[src/rtl/mem_port_arbiter_pkg.sv]
// Shared constants and state encoding for the memory port arbiter slice.
package mem_port_arbiter_pkg;

   // Widths already used by the CPU datapath and the register memory.
   localparam int REGISTER_WIDTH       = 4;
   localparam int MEMORY_ADDRESS_WIDTH = 4;

   // Default arbiter widths track the memory geometry.
   localparam int DEF_DATA_WIDTH = REGISTER_WIDTH;
   localparam int DEF_ADDR_WIDTH = MEMORY_ADDRESS_WIDTH;

   // Ownership phases of the shared memory port.
   typedef enum logic [1:0] {
      ST_RUN     = 2'd0,  // CPU owns the port
      ST_DRAIN   = 2'd1,  // CPU halting, in-flight access may finish
      ST_PROG    = 2'd2,  // programmer owns the port
      ST_RELEASE = 2'd3   // one-cycle hand-back with CPU restart
   } arb_state_e;

   // True in every phase where the CPU is held off.
   function automatic logic state_is_busy(input arb_state_e s);
      return s != ST_RUN;
   endfunction

endpackage

[src/rtl/sync_2ff.sv]
// Generic two-flop synchronizer for asynchronous level inputs (program pin, UART rx).
module sync_2ff #(
   parameter int          WIDTH       = 1,
   parameter logic [WIDTH-1:0] RESET_VALUE = '0
) (
   input  logic             clk_i,
   input  logic             reset_i,
   input  logic [WIDTH-1:0] d_i,
   output logic [WIDTH-1:0] q_o
);

   logic [WIDTH-1:0] meta_q;
   logic [WIDTH-1:0] sync_q;

   // Two back-to-back flops give the first stage a full cycle to resolve.
   // NOTE: sequential state uses non-blocking assignments so both stages sample
   // the pre-edge values; blocking here would collapse the chain into one flop.
   always_ff @(posedge clk_i or negedge reset_i) begin
      if (!reset_i) begin
         meta_q <= RESET_VALUE;
         sync_q <= RESET_VALUE;
      end else begin
         meta_q <= d_i;
         sync_q <= meta_q;
      end
   end

   assign q_o = sync_q;

endmodule

[src/rtl/mem_port_arbiter.sv]
// Arbitrates the single register-memory port between the CPU control unit and
// the UART programmer, halting the CPU for a programming session and
// restarting it from address 0 afterwards.
module mem_port_arbiter
   import mem_port_arbiter_pkg::*;
#(
   parameter int DATA_WIDTH = DEF_DATA_WIDTH,
   parameter int ADDR_WIDTH = DEF_ADDR_WIDTH
) (
   input  logic                  clk_i,
   input  logic                  reset_i,
   input  logic                  p_program_i,
   input  logic                  cpu_idle_i,
   input  logic                  cpu_req_i,
   input  logic                  cpu_we_i,
   input  logic [ADDR_WIDTH-1:0] cpu_addr_i,
   input  logic [DATA_WIDTH-1:0] cpu_wdata_i,
   output logic                  cpu_gnt_o,
   output logic [DATA_WIDTH-1:0] cpu_rdata_o,
   output logic                  cpu_halt_o,
   output logic                  cpu_restart_o,
   input  logic                  prg_req_i,
   input  logic [ADDR_WIDTH-1:0] prg_addr_i,
   input  logic [DATA_WIDTH-1:0] prg_wdata_i,
   output logic                  prg_gnt_o,
   output logic                  mem_we_o,
   output logic [ADDR_WIDTH-1:0] mem_addr_o,
   output logic [DATA_WIDTH-1:0] mem_wdata_o,
   input  logic [DATA_WIDTH-1:0] mem_rdata_i,
   output logic                  prog_busy_o,
   output logic [ADDR_WIDTH:0]   prg_count_o,
   output logic                  prg_ovf_o
);

   // Count saturates at the memory depth, one past the last address.
   localparam logic [ADDR_WIDTH:0] COUNT_MAX = (ADDR_WIDTH + 1)'(1) << ADDR_WIDTH;
   localparam logic [ADDR_WIDTH:0] COUNT_ONE = (ADDR_WIDTH + 1)'(1);

   arb_state_e            state_q;
   arb_state_e            state_d;
   logic                  p_sync;
   logic                  busy_q;
   logic                  restart_q;
   logic [ADDR_WIDTH:0]   count_q;
   logic                  ovf_q;

   sync_2ff #(
      .WIDTH       (1),
      .RESET_VALUE (1'b0)
   ) u_program_sync (
      .clk_i   (clk_i),
      .reset_i (reset_i),
      .d_i     (p_program_i),
      .q_o     (p_sync)
   );

   // Next-state decode and memory port steering; ownership depends on state only.
   // NOTE: every output of this block gets a default first, so no path through
   // the case leaves a signal unassigned and no latch is inferred.
   always_comb begin
      state_d     = state_q;
      cpu_gnt_o   = 1'b0;
      prg_gnt_o   = 1'b0;
      mem_we_o    = 1'b0;
      mem_addr_o  = cpu_addr_i;
      mem_wdata_o = cpu_wdata_i;
      unique case (state_q)
         ST_RUN: begin
            cpu_gnt_o = cpu_req_i;
            mem_we_o  = cpu_req_i & cpu_we_i;
            if (p_sync) state_d = ST_DRAIN;
         end
         ST_DRAIN: begin
            // CPU keeps the port so an access already under way can finish.
            cpu_gnt_o = cpu_req_i;
            mem_we_o  = cpu_req_i & cpu_we_i;
            if (cpu_idle_i && !cpu_req_i) state_d = ST_PROG;
         end
         ST_PROG: begin
            mem_addr_o  = prg_addr_i;
            mem_wdata_o = prg_wdata_i;
            prg_gnt_o   = prg_req_i;
            mem_we_o    = prg_req_i;
            // A write in progress holds the session open even after the pin drops.
            if (!p_sync && !prg_req_i) state_d = ST_RELEASE;
         end
         ST_RELEASE: begin
            state_d = ST_RUN;
         end
         default: state_d = ST_RUN;
      endcase
   end

   // State register plus flopped control outputs decoded from the next state.
   always_ff @(posedge clk_i or negedge reset_i) begin
      if (!reset_i) begin
         state_q   <= ST_RUN;
         busy_q    <= 1'b0;
         restart_q <= 1'b0;
      end else begin
         state_q   <= state_d;
         busy_q    <= state_is_busy(state_d);
         restart_q <= (state_d == ST_RELEASE);
      end
   end

   // Session write counter: cleared on entry to PROG, saturating, with sticky overflow.
   always_ff @(posedge clk_i or negedge reset_i) begin
      if (!reset_i) begin
         count_q <= '0;
         ovf_q   <= 1'b0;
      end else if (state_q == ST_DRAIN && state_d == ST_PROG) begin
         count_q <= '0;
         ovf_q   <= 1'b0;
      end else if (state_q == ST_PROG && prg_req_i) begin
         if (count_q == COUNT_MAX) ovf_q   <= 1'b1;
         else                      count_q <= count_q + COUNT_ONE;
      end
   end

   assign cpu_rdata_o   = mem_rdata_i;
   assign cpu_halt_o    = busy_q;
   assign prog_busy_o   = busy_q;
   assign cpu_restart_o = restart_q;
   assign prg_count_o   = count_q;
   assign prg_ovf_o     = ovf_q;

endmodule

[config.mk]
export PLATFORM = asap7
export DESIGN_NAME = mem_port_arbiter
export DESIGN_NICKNAME = d
export VERILOG_FILES = /design/src/rtl/mem_port_arbiter_pkg.sv /design/src/rtl/sync_2ff.sv /design/src/rtl/mem_port_arbiter.sv
export SDC_FILE = /design/constraint.sdc
export NUM_CORES = 1
export LEC_CHECK = 0
export BUFFER_PORTS_ARGS = -buffer_cell BUFx2_ASAP7_75t_R
export CAP_MARGIN = 20
export CORE_UTILIZATION = 40
export CORNER = TC
export CTS_CLUSTER_SIZE = 12
export DETAILED_ROUTE_END_ITERATION = 8
export GPL_ROUTABILITY_DRIVEN = 1
export PLACE_DENSITY = 0.83
export SYNTH_ARGS = -nofsm -noshare
export SYNTH_HDL_FRONTEND = slang
export SYNTH_HIERARCHICAL = 1
export SYNTH_MINIMUM_KEEP_SIZE = 0
export SYNTH_SLANG_ARGS = --single-unit
[constraint.sdc]
# times in ps, capacitances in fF
create_clock -name clk_i -period 256 [get_ports clk_i]
set_input_delay 51.2 -clock clk_i [delete_from_list [all_inputs] [get_ports clk_i]]
set_output_delay 51.2 -clock clk_i [all_outputs]
set_load 5 [all_outputs]
Word level (Yosys, flattened, before mapping). Cells that the tools add are included. Widths: inputs -> output; s select.

$add $sub $neg: 1. Equal/unequal tests: 7. Multiplexer cells: 15. Reduce and logical (&&, ||, !) cells: 14. Bitwise logic cells: 1.

Operators by type and width (count): $mux 5 (3); $eq 2x2->1 const B (4); $mux 4 (2); $pmux 2 s4 (1); $mux 2 (3); $reduce_bool 2->1 (3); $add 5x1->5 const B (1); $eq 5x5->1 const B (1); $mux 1 (5); $logic_and 1x1->1 (4); $reduce_and 2->1 (2); $logic_not 1->1 (3); $eq 2x1->1 const B (1); $logic_not 2->1 (1); $ne 2x2->1 const B (1); $pmux 1 s2 (1); $reduce_or 2->1 (1); $and 1x1->1 (1).

Word-level logic and storage cells: 45. Flip-flop bits (word level): 12. Output and inout port bits: 24. Input port bits: 27.

Longest topological paths before layout. Gate-level depths: netlist of run 1.

Depth after elaboration: 8. Mapped depth: 5.

Cells and area by module. The synthesis of run 1 kept the hierarchy.

Modules (own cells, without submodules): mem_port_arbiter (cells an instance 80, seq. area each 3.791 sq um, times used 1, area an instance 9.564 sq um); sync_2ff (cells an instance 5, seq. area each 0.758 sq um, times used 1, area an instance 0.948 sq um).

Worst setup path before layout of run 1. OpenSTA, ideal clock, no wires.

Path kind: register to output. Start: register state_q[1]. End: output mem_addr_o[0]. Data arrival time: 184.3 ps. Setup slack: 20.5 ps. Stages on the path, launching flop included: 5. Data required time: 204.8 ps. Cells stage by stage: DFFASRHQNx1 INVx2 BUFx2 AND3x1 AO21x1.

Longest elaborated chain between the ends: 2.

Ends and longest elaborated chain: start: declaration (RTL line mem_port_arbiter.sv:39) `arb_state_e state_q;`; start signal: assignment (RTL line mem_port_arbiter.sv:101) `state_q <= state_d;`; $eq 2x2->1 (RTL line mem_port_arbiter.sv:67) `unique case (state_q)`; $mux 4 (RTL line mem_port_arbiter.sv:67); end: declaration (RTL line mem_port_arbiter.sv:27) `output logic [ADDR_WIDTH-1:0] mem_addr_o,`.

Every way passes these cells.

Worst setup path in the final report of run 1.
Start: register state_q[1]. End: output mem_addr_o[2].

The elaborated chain is that of the path after synthesis.

==> results.txt, run 1 <==
DRT Pass-1 Iters = 2
R2R cell count = 5
Total Power = 0.336 mW
Worst EP arrival = 220 ps
H-tree Lvls = 1
Non-filler cells, final = 178
Power Density = 21000 mW/mm2
Final Util = 64.7%
DIE AREA = 50.8 um2
Synth area leader = DFFASRHQNx1
# hold bufs at CTS = 0
Initial Utilization = 42.6%
Reg2reg setup slack = 21 ps
Worst VDD drop = 0.0106 V
Placed Area = 14.7 um2
R2r startpoint = state_q[0]
Yosys cell types = 23
Worst Hold Class = in -> async
Vias in the first global route = 991
Synth-to-layout area growth = 51.9%
Cell row count = 18
RSZ-0062 raised after global routing = true
Worst setup EP type = primary output
Clock Skew = 2.30 ps
Antenna diode instance count = 0
Commonest cells after routing, fill and taps aside = BUFx2, BUFx3
Hold slack = 7.16 ps
Initial drt markers = 11
Count of final hold-check violations = 0
Sink Count = 12
Post-synthesis area per instance = 0.124 um2
I/O pins = 51
Sequential power share = 23.8%
CTS Buf Count = 3
Core area = 24.7 um2
Critical path launch point type = register
Final WS setup = -15.2 ps
Residual DRC count = 0
Die Ht = 7.13 um
CTS tree = done
Share of post-route cells with drive strength above 1 = 49.3%
Synth area leaders = DFFASRHQNx1, AND3x1, AO21x1
Die Span X = 7.13 um
CP Class = reg -> out
Net Sw Frac = 46.2%
Gr usage total = 6.32%
Setup TNS = -114 ps
Skew-Pair Late Insertion Delay = 40 ps
Critical Path RT = 205 ps
Failing checks = setup timing
Synthesis Warnings = 33
Register area share after synthesis = 43.3%
Crit path launch = state_q[1]
DR vias/cell = 5.63
WL final = 250 um
Post-detailed-placement half-perimeter wirelength = 199 um
Max-slew headroom = 81.6%
Post-route ant nets = 0
Final net count = 171
Post-DR wirelength/cell = 1.40 um
Fmax = 3.69 GHz
CP max FO = 7
Outcome = finished, violations left
Cells after Synth = 85
Period utilisation layout = 106%
Cell Area, Synth = 10.5 um2
Final setup viols = 9
Clk slew on worst S/H paths = 21 ps
Largest net degree at the start of global routing = 13
First-pass GRT wire length = 409 um
Leak Pwr = 12.4 nW
Logic pwr share = 67.5%
Root Buffer Master = BUFx2
Most common cell after layout, fill and taps aside = BUFx2
Slew Viols, Final = 0
Post-Place Worst Slack = 19.9 ps
# placed instances = 168
Worst-Margin Slew = 58.8 ps
Final Wtd Congestion = 0.486
Max cap viols = 0
Non-Filler Cell Area, Final = 16.0 um2
Post-route minimum period = 271 ps
Reg2reg end = prg_count_o[2]
Clock share of power = 8.6%
Internal power = 0.181 mW
Vias post-DR = 1003
IO buf count = 42
Gr ovfl total = 0
CP Capture Point = mem_addr_o[2]
Top-area cell type share of the netlist area = 43.3%
Clk buf depth = 2
Sw Pwr = 0.155 mW
Yosys reg bits = 12
[Yosys cell counts]
master	count
AND5x1	1
INVx3	2
XNOR2x2	1
AO32x1	1
AND2x2	4
OA211x2	1
AND3x1	13
AO21x2	1
OR4x1	2
OAI21x1	2
XNOR2x1	1
NAND2x1	2
DFFASRHQNx1	12
TIEHIx1	2
AO21x1	11
AND4x1	1
BUFx2	7
OA21x2	1
OR5x1	1
OR3x1	3
INVx2	3
INVx1	12
BUFx3	1
[cell type report]
type	instances	area, um2
Timing Repair Buffer	51	4.13
Clock buffer	3	0.219
Inverter	17	0.846
Multi-Input combinational cell	47	4.65
Tap cell	36	1.05
Sequential cell	12	4.55
Fill cell	130	8.70
Tie cell	12	0.525
[worst min path at each step]
stage | start | endpoint | slack, ps
CTS | reset_i | prg_count_o[3] | 8
finish | reset_i | prg_count_o[3] | 7
global route | p_program_i | u_program_sync/meta_q | 7
global placement | u_program_sync/meta_q | u_program_sync/q_o | 52
floorplan | reset_i | cpu_halt_o | 30
detailed placement | u_program_sync/meta_q | u_program_sync/q_o | 52
[sequential cells by signal (all words and copies together), names as in the netlist]
name	count
cpu_halt_o	1
cpu_restart_o	1
prg_count_o	5
prg_ovf_o	1
state_q	2
u_program_sync/meta_q	1
u_program_sync/q_o	1
[power by group through the flow]
stage	Combinational (mW)	Sequential [mW]	Clock, mW
after floorplan	0.139	0.0819	0
after global placement	0.183	0.0814	0
after detailed placement	0.185	0.0820	0
after CTS	0.226	0.0796	0.0295
after global routing	0.235	0.0807	0.0312
final	0.227	0.0800	0.0290
[critical path, stage by stage (launching register included)]
cell and delay (ps):
DFFASRHQNx1 66, INVx2 22, BUFx6f 24, AND3x1 25
AO21x1 17, BUFx3 24
[metal layers]
metal | GRT usage (%) | wire (um) | vias to the layer above
M1 | - | - | 377
M2 | 11.4 | 71 | 488
M3 | 11.6 | 111 | 86
M4 | 2.92 | 29 | 52
M5 | 5.46 | 37 | 0
M6 | 0 | 0 | 0
M7 | 0 | 0 | -
[kinds of logic (layout without fill, tap and decap cells)]
family	Yosys count	count (layout)	synth area share, %
AND/OR/NAND/NOR	27	28	23.4
XOR/XNOR	2	2	3.19
other	2	12	0.832
flip-flops	12	12	43.3
AO/OA/AOI/OAI	17	17	15.5
buffers and inverters	25	71	13.7
[what timing repair did]
action | in CTS | in global routing
setup endpoints to repair | 10 | 10
pin swaps | 5 | 1
gates cloned | 1 | 0
endpoints found under the hold margin | 0 | 0
setup buffers | 6 | 0
gates resized for setup | 15 | 1
(Power assumes the default switching activity.)
==> run 2, diff against run 1 <==
--- a/config.mk
+++ b/config.mk
@@ -7,12 +7,14 @@
 export LEC_CHECK = 0
 export BUFFER_PORTS_ARGS = -buffer_cell BUFx2_ASAP7_75t_R
 export CAP_MARGIN = 20
-export CORE_UTILIZATION = 40
+export CELL_PAD_IN_SITES_DETAIL_PLACEMENT = 1
+export CELL_PAD_IN_SITES_GLOBAL_PLACEMENT = 1
+export CORE_UTILIZATION = 31
 export CORNER = TC
 export CTS_CLUSTER_SIZE = 12
 export DETAILED_ROUTE_END_ITERATION = 8
 export GPL_ROUTABILITY_DRIVEN = 1
-export PLACE_DENSITY = 0.83
+export PLACE_DENSITY = 0.88
 export SYNTH_ARGS = -nofsm -noshare
 export SYNTH_HDL_FRONTEND = slang
 export SYNTH_HIERARCHICAL = 1
==> results.txt, run 2 (synthesis results as in run 1) <==
Outcome = finished, violations left
Failing checks = setup timing
Final WS setup = -13.9 ps
Clock share of power = 8.2%
Critical path launch point type = register
Fmax = 3.70 GHz
DRT Pass-1 Iters = 3
Die Span X = 7.82 um
Initial Utilization = 32.1%
Clock Skew = 2.78 ps
Area of the multi-input gates = 4.75 um2
Initial drt markers = 14
Post-Place Worst Slack = 18.3 ps
Post-route ant nets = 0
Max-slew headroom = 81.2%
DR vias/cell = 5.31
Max cap viols = 0
Hold slack = 9.50 ps
WL final = 288 um
Root Buffer Master = BUFx2
Worst Hold Class = in -> async
Sink Count = 12
Reg2reg setup slack = 23 ps
Post-DR wirelength/cell = 1.56 um
Vias post-DR = 983
RSZ-0062 raised after global routing = true
CP max FO = 5
Worst-Margin Slew = 60.2 ps
Largest net degree at the start of global routing = 13
Worst EP arrival = 219 ps
Final net count = 172
I/O pins = 51
Skew-Pair Late Insertion Delay = 40 ps
Slew Viols, Final = 0
Max reg flops = 5
CTS Buf Count = 3
Worst VDD drop = 0.0111 V
Vias in the first global route = 1071
IO buf count = 42
Gr usage total = 6.00%
Cell row count = 21
Period utilisation layout = 105%
Gr ovfl total = 0
Die Ht = 7.82 um
Sw Pwr = 0.157 mW
Residual DRC count = 0
DIE AREA = 61.2 um2
Sequential power share = 23.1%
Leak Pwr = 12.9 nW
Post-detailed-placement half-perimeter wirelength = 217 um
Final Wtd Congestion = 0.470
Clk slew on worst S/H paths = 19 ps
Clk buf depth = 2
Net Sw Frac = 46.0%
Post-route minimum period = 270 ps
H-tree Lvls = 1
Register area = 4.55 um2
Share of post-route cells with drive strength above 1 = 49.7%
Core area = 32.8 um2
Worst setup EP type = primary output
Critical Path RT = 205 ps
Antenna diode instance count = 0
Non-Filler Cell Area, Final = 16.4 um2
Placed Area = 15.0 um2
Final Util = 50.0%
CTS tree = done
Final setup viols = 9
Commonest cells after routing, fill and taps aside = BUFx2, BUFx3
Synth-to-layout area growth = 55.8%
Internal power = 0.184 mW
Logic pwr share = 68.7%
Most common cell after layout, fill and taps aside = BUFx2
First-pass GRT wire length = 449 um
Fill cells = 243
Count of final hold-check violations = 0
Power Density = 20800 mW/mm2
CP Class = reg -> out
-- run 2: power groups by stage --
stage	registers (mW)	clock network, mW	logic, mW
after floorplan	0.0819	0	0.139
after global placement	0.0804	0	0.188
after detailed placement	0.0807	0	0.191
after CTS	0.0788	0.0287	0.229
after global routing	0.0799	0.0300	0.244
final	0.0790	0.0279	0.234
-- run 2: through the flow --
stage,cells,total power [mW],TNS (ps)
detailed placement,175,0.272,0
finish,185,0.341,-102
global route,185,0.354,-180
global placement,175,0.269,0
CTS,185,0.336,-118
floorplan,95,0.221,0
-- run 2: repair_timing --
item | 4_1_cts | 5_1_grt
resized for setup | 13 | 3
pin swaps | 5 | 6
setup buffers | 6 | 0
cloned | 1 | 0
endpoints found under the setup margin | 10 | 9
hold buffers | 0 | 0
-- run 2: layout make-up --
class | count | area share (%)
tap | 42 | 7.48
multi-input combinational | 47 | 29.0
inverter | 17 | 5.25
timing repair buffer | 52 | 25.9
sequential | 12 | 27.8
tie | 12 | 3.21
clock buffer | 3 | 1.34
-- run 2: critical path, cell delays in order (launching register included) --
cell         delay (ps)
DFFASRHQNx1          69
INVx3                22
BUFx6f               21
AND3x1               25
AO21x1               18
BUFx3                23
-- run 2: worst paths after layout --
kind                                  startpoint                    end  depth (start not counted)
max                                   state_q[1]         mem_wdata_o[2]                          5
min                                      reset_i         prg_count_o[3]                          1
max reg2reg                           state_q[1]         prg_count_o[4]                          5
min reg2reg                u_program_sync/meta_q     u_program_sync/q_o                          1
max in group asynchronous                reset_i         prg_count_o[0]                          1
min in group clk_i                   p_program_i  u_program_sync/meta_q                          1
-- run 2: per-layer routing --
| metal | up-vias | wire length [um] | global-route usage (%) |
|---|---|---|---|
| M7 | - | 0 | 0 |
| M6 | 0 | 0 | 0.107 |
| M5 | 2 | 38 | 3.24 |
| M4 | 45 | 22 | 2.71 |
| M3 | 58 | 136 | 13.1 |
| M2 | 499 | 89 | 10.4 |
| M1 | 379 | - | - |
==> run 3, diff against run 2 <==
--- a/config.mk
+++ b/config.mk
@@ -17,6 +17,4 @@
 export PLACE_DENSITY = 0.88
 export SYNTH_ARGS = -nofsm -noshare
 export SYNTH_HDL_FRONTEND = slang
-export SYNTH_HIERARCHICAL = 1
-export SYNTH_MINIMUM_KEEP_SIZE = 0
 export SYNTH_SLANG_ARGS = --single-unit
==> results.txt, run 3 <==
M4 wire length = 29 um
Count of final hold-check violations = 0
Max cap viols = 0
Final net count = 165
Post-route ant nets = 0
Net Sw Frac = 46.6%
Period utilisation layout = 106%
Sw Pwr = 0.148 mW
Synth-to-layout area growth = 49.8%
Clock Skew = 2.08 ps
Root Buffer Master = BUFx2
Top-area cell type share of the netlist area = 44.3%
WL M2 = 86 um
Max reg flops = 5
Logic pwr share = 65.8%
Largest net degree at the start of global routing = 13
Die Span X = 7.76 um
R2R cell count = 5
Clock share of power = 9.2%
Initial drt markers = 22
Gr usage total = 5.58%
Max-slew headroom = 77.7%
Synth area leaders = DFFASRHQNx1, AND3x1, AO21x1
Commonest cells after routing, fill and taps aside = BUFx2, INVx1, BUFx3
Synth area leader = DFFASRHQNx1
Cells after Synth = 82
CP Class = reg -> out
Vias in the first global route = 961
Leak Pwr = 11.4 nW
R2r startpoint = state_q[0]
# placed instances = 173
Post-detailed-placement half-perimeter wirelength = 223 um
Antenna diode instance count = 0
Final Wtd Congestion = 0.473
Most common cell after layout, fill and taps aside = BUFx2
Non-filler cells, final = 178
Register area = 4.55 um2
Worst Hold Class = in -> async
DIE AREA = 60.2 um2
Final Util = 47.4%
M3 wire len = 118 um
Final setup viols = 9
Worst setup EP type = primary output
Sequential power share = 25.0%
Core area = 32.5 um2
Critical path launch point type = register
H-tree Lvls = 1
Share of post-route cells with drive strength above 1 = 44.9%
WL final = 259 um
Reg2reg end = prg_count_o[2]
Failing checks = setup timing
Final WS setup = -15.9 ps
Most frequent cell after synthesis = INVx1
Top cells by count, synth = INVx1, AND3x1, AO21x1, DFFASRHQNx1, BUFx2
Residual DRC count = 0
Yosys cell types = 21
Worst-Margin Slew = 71.5 ps
Skew-Pair Late Insertion Delay = 40 ps
Worst VDD drop = 0.00977 V
Cell Area, Synth = 10.3 um2
Asr flop ratio synth = 100%
IO buf count = 42
Post-synthesis area per instance = 0.125 um2
Die Ht = 7.76 um
Post-synth top flop = DFFASRHQNx1
Fill cells = 246
Critical Path RT = 205 ps
DR vias/cell = 5.35
I/O pins = 51
Fmax = 3.68 GHz
CTS Buf Count = 3
CP max FO = 8
Sink Count = 12
Vias post-DR = 952
Internal power = 0.170 mW
Gr ovfl total = 0
Synthesis Warnings = 1
Post-route minimum period = 272 ps
Reg2reg setup slack = 20 ps
Initial Utilization = 31.7%
Clk slew on worst S/H paths = 21 ps
DRT Pass-1 Iters = 3
First-pass GRT wire length = 424 um
Worst EP arrival = 221 ps
Post-DR wirelength/cell = 1.46 um
Area of the multi-input gates = 4.37 um2
Slew Viols, Final = 0
Yosys reg bits = 12
Cell row count = 21
Power Density = 20700 mW/mm2
Clk buf depth = 2
Outcome = finished, violations left
RSZ-0062 raised after global routing = true
CTS tree = done
Register area share after synthesis = 44.3%
## run 3: critical path: stages (launching register included)
cell and delay, ps:
DFFASRHQNx1 67, INVx2 22, BUFx6f 24, AND3x1 25, AO21x1 17, BUFx3 24
## run 3: per-layer routing
metal | share of wire [%] | up-vias | track usage (%)
M1 | - | 364 | -
M5 | 9.3 | 4 | 2.47
M4 | 11 | 38 | 2.66
M3 | 46 | 62 | 10.9
M2 | 33 | 484 | 11.4
M6 | 0 | 0 | 0.217
M7 | 0 | - | 0
## run 3: per-stage QoR
step                total power [mW]  worst slack (ps)  hold slack, ps  TNS (ps)  cell area, um2
CTS                            0.321             -16.0            7.81      -134            15.4
global route                   0.332             -23.8            6.33      -207            15.4
floorplan                      0.226              20.3            30.0         0            10.8
global placement               0.274              24.4            47.2         0            14.8
detailed placement             0.277              18.7            48.1         0            14.8
finish                         0.318             -15.9            7.63      -134            15.4
## run 3: power groups by stage
| stage | logic [mW] | registers [mW] | clock network (mW) |
|---|---|---|---|
| after floorplan | 0.143 | 0.0822 | 0 |
| after global placement | 0.194 | 0.0803 | 0 |
| after detailed placement | 0.196 | 0.0812 | 0 |
| after CTS | 0.211 | 0.0799 | 0.0300 |
| after global routing | 0.219 | 0.0813 | 0.0319 |
| final | 0.210 | 0.0796 | 0.0293 |
## run 3: how the worst max path moves through the flow
stage                          start              to  slack [ps]  cells past startpoint
after floorplan           state_q[1]   mem_addr_o[3]          20                      4
after global placement    state_q[1]  mem_wdata_o[0]          24                      5
after detailed placement  state_q[1]   mem_addr_o[2]          19                      5
after CTS                 state_q[1]   mem_addr_o[2]         -16                      5
after global routing      state_q[1]   mem_addr_o[2]         -24                      5
final                     state_q[1]   mem_addr_o[2]         -16                      5
## run 3: layout make-up
type                       count  area share, %
sequential                    12           29.5
tap                           42           7.95
tie                           12           3.41
multi-input combinational     45           28.4
inverter                      16           4.73
clock buffer                   3           1.42
timing repair buffer          48           24.5
## run 3: cell families after synthesis
logic type | after synthesis | share of synthesized area, %
buf+inv | 24 | 12.9
xor+xnor | 2 | 3.26
flops | 12 | 44.3
other cells | 1 | 0.426
compound gates | 18 | 16.9
simple gates | 25 | 22.3
## run 3: what timing repair did
action | 4_1_cts | 5_1_grt
setup endpoints to repair | 10 | 10
setup buffers | 2 | 0
hold buffers | 0 | 0
pin swaps | 1 | 3
gates resized for setup | 12 | 0
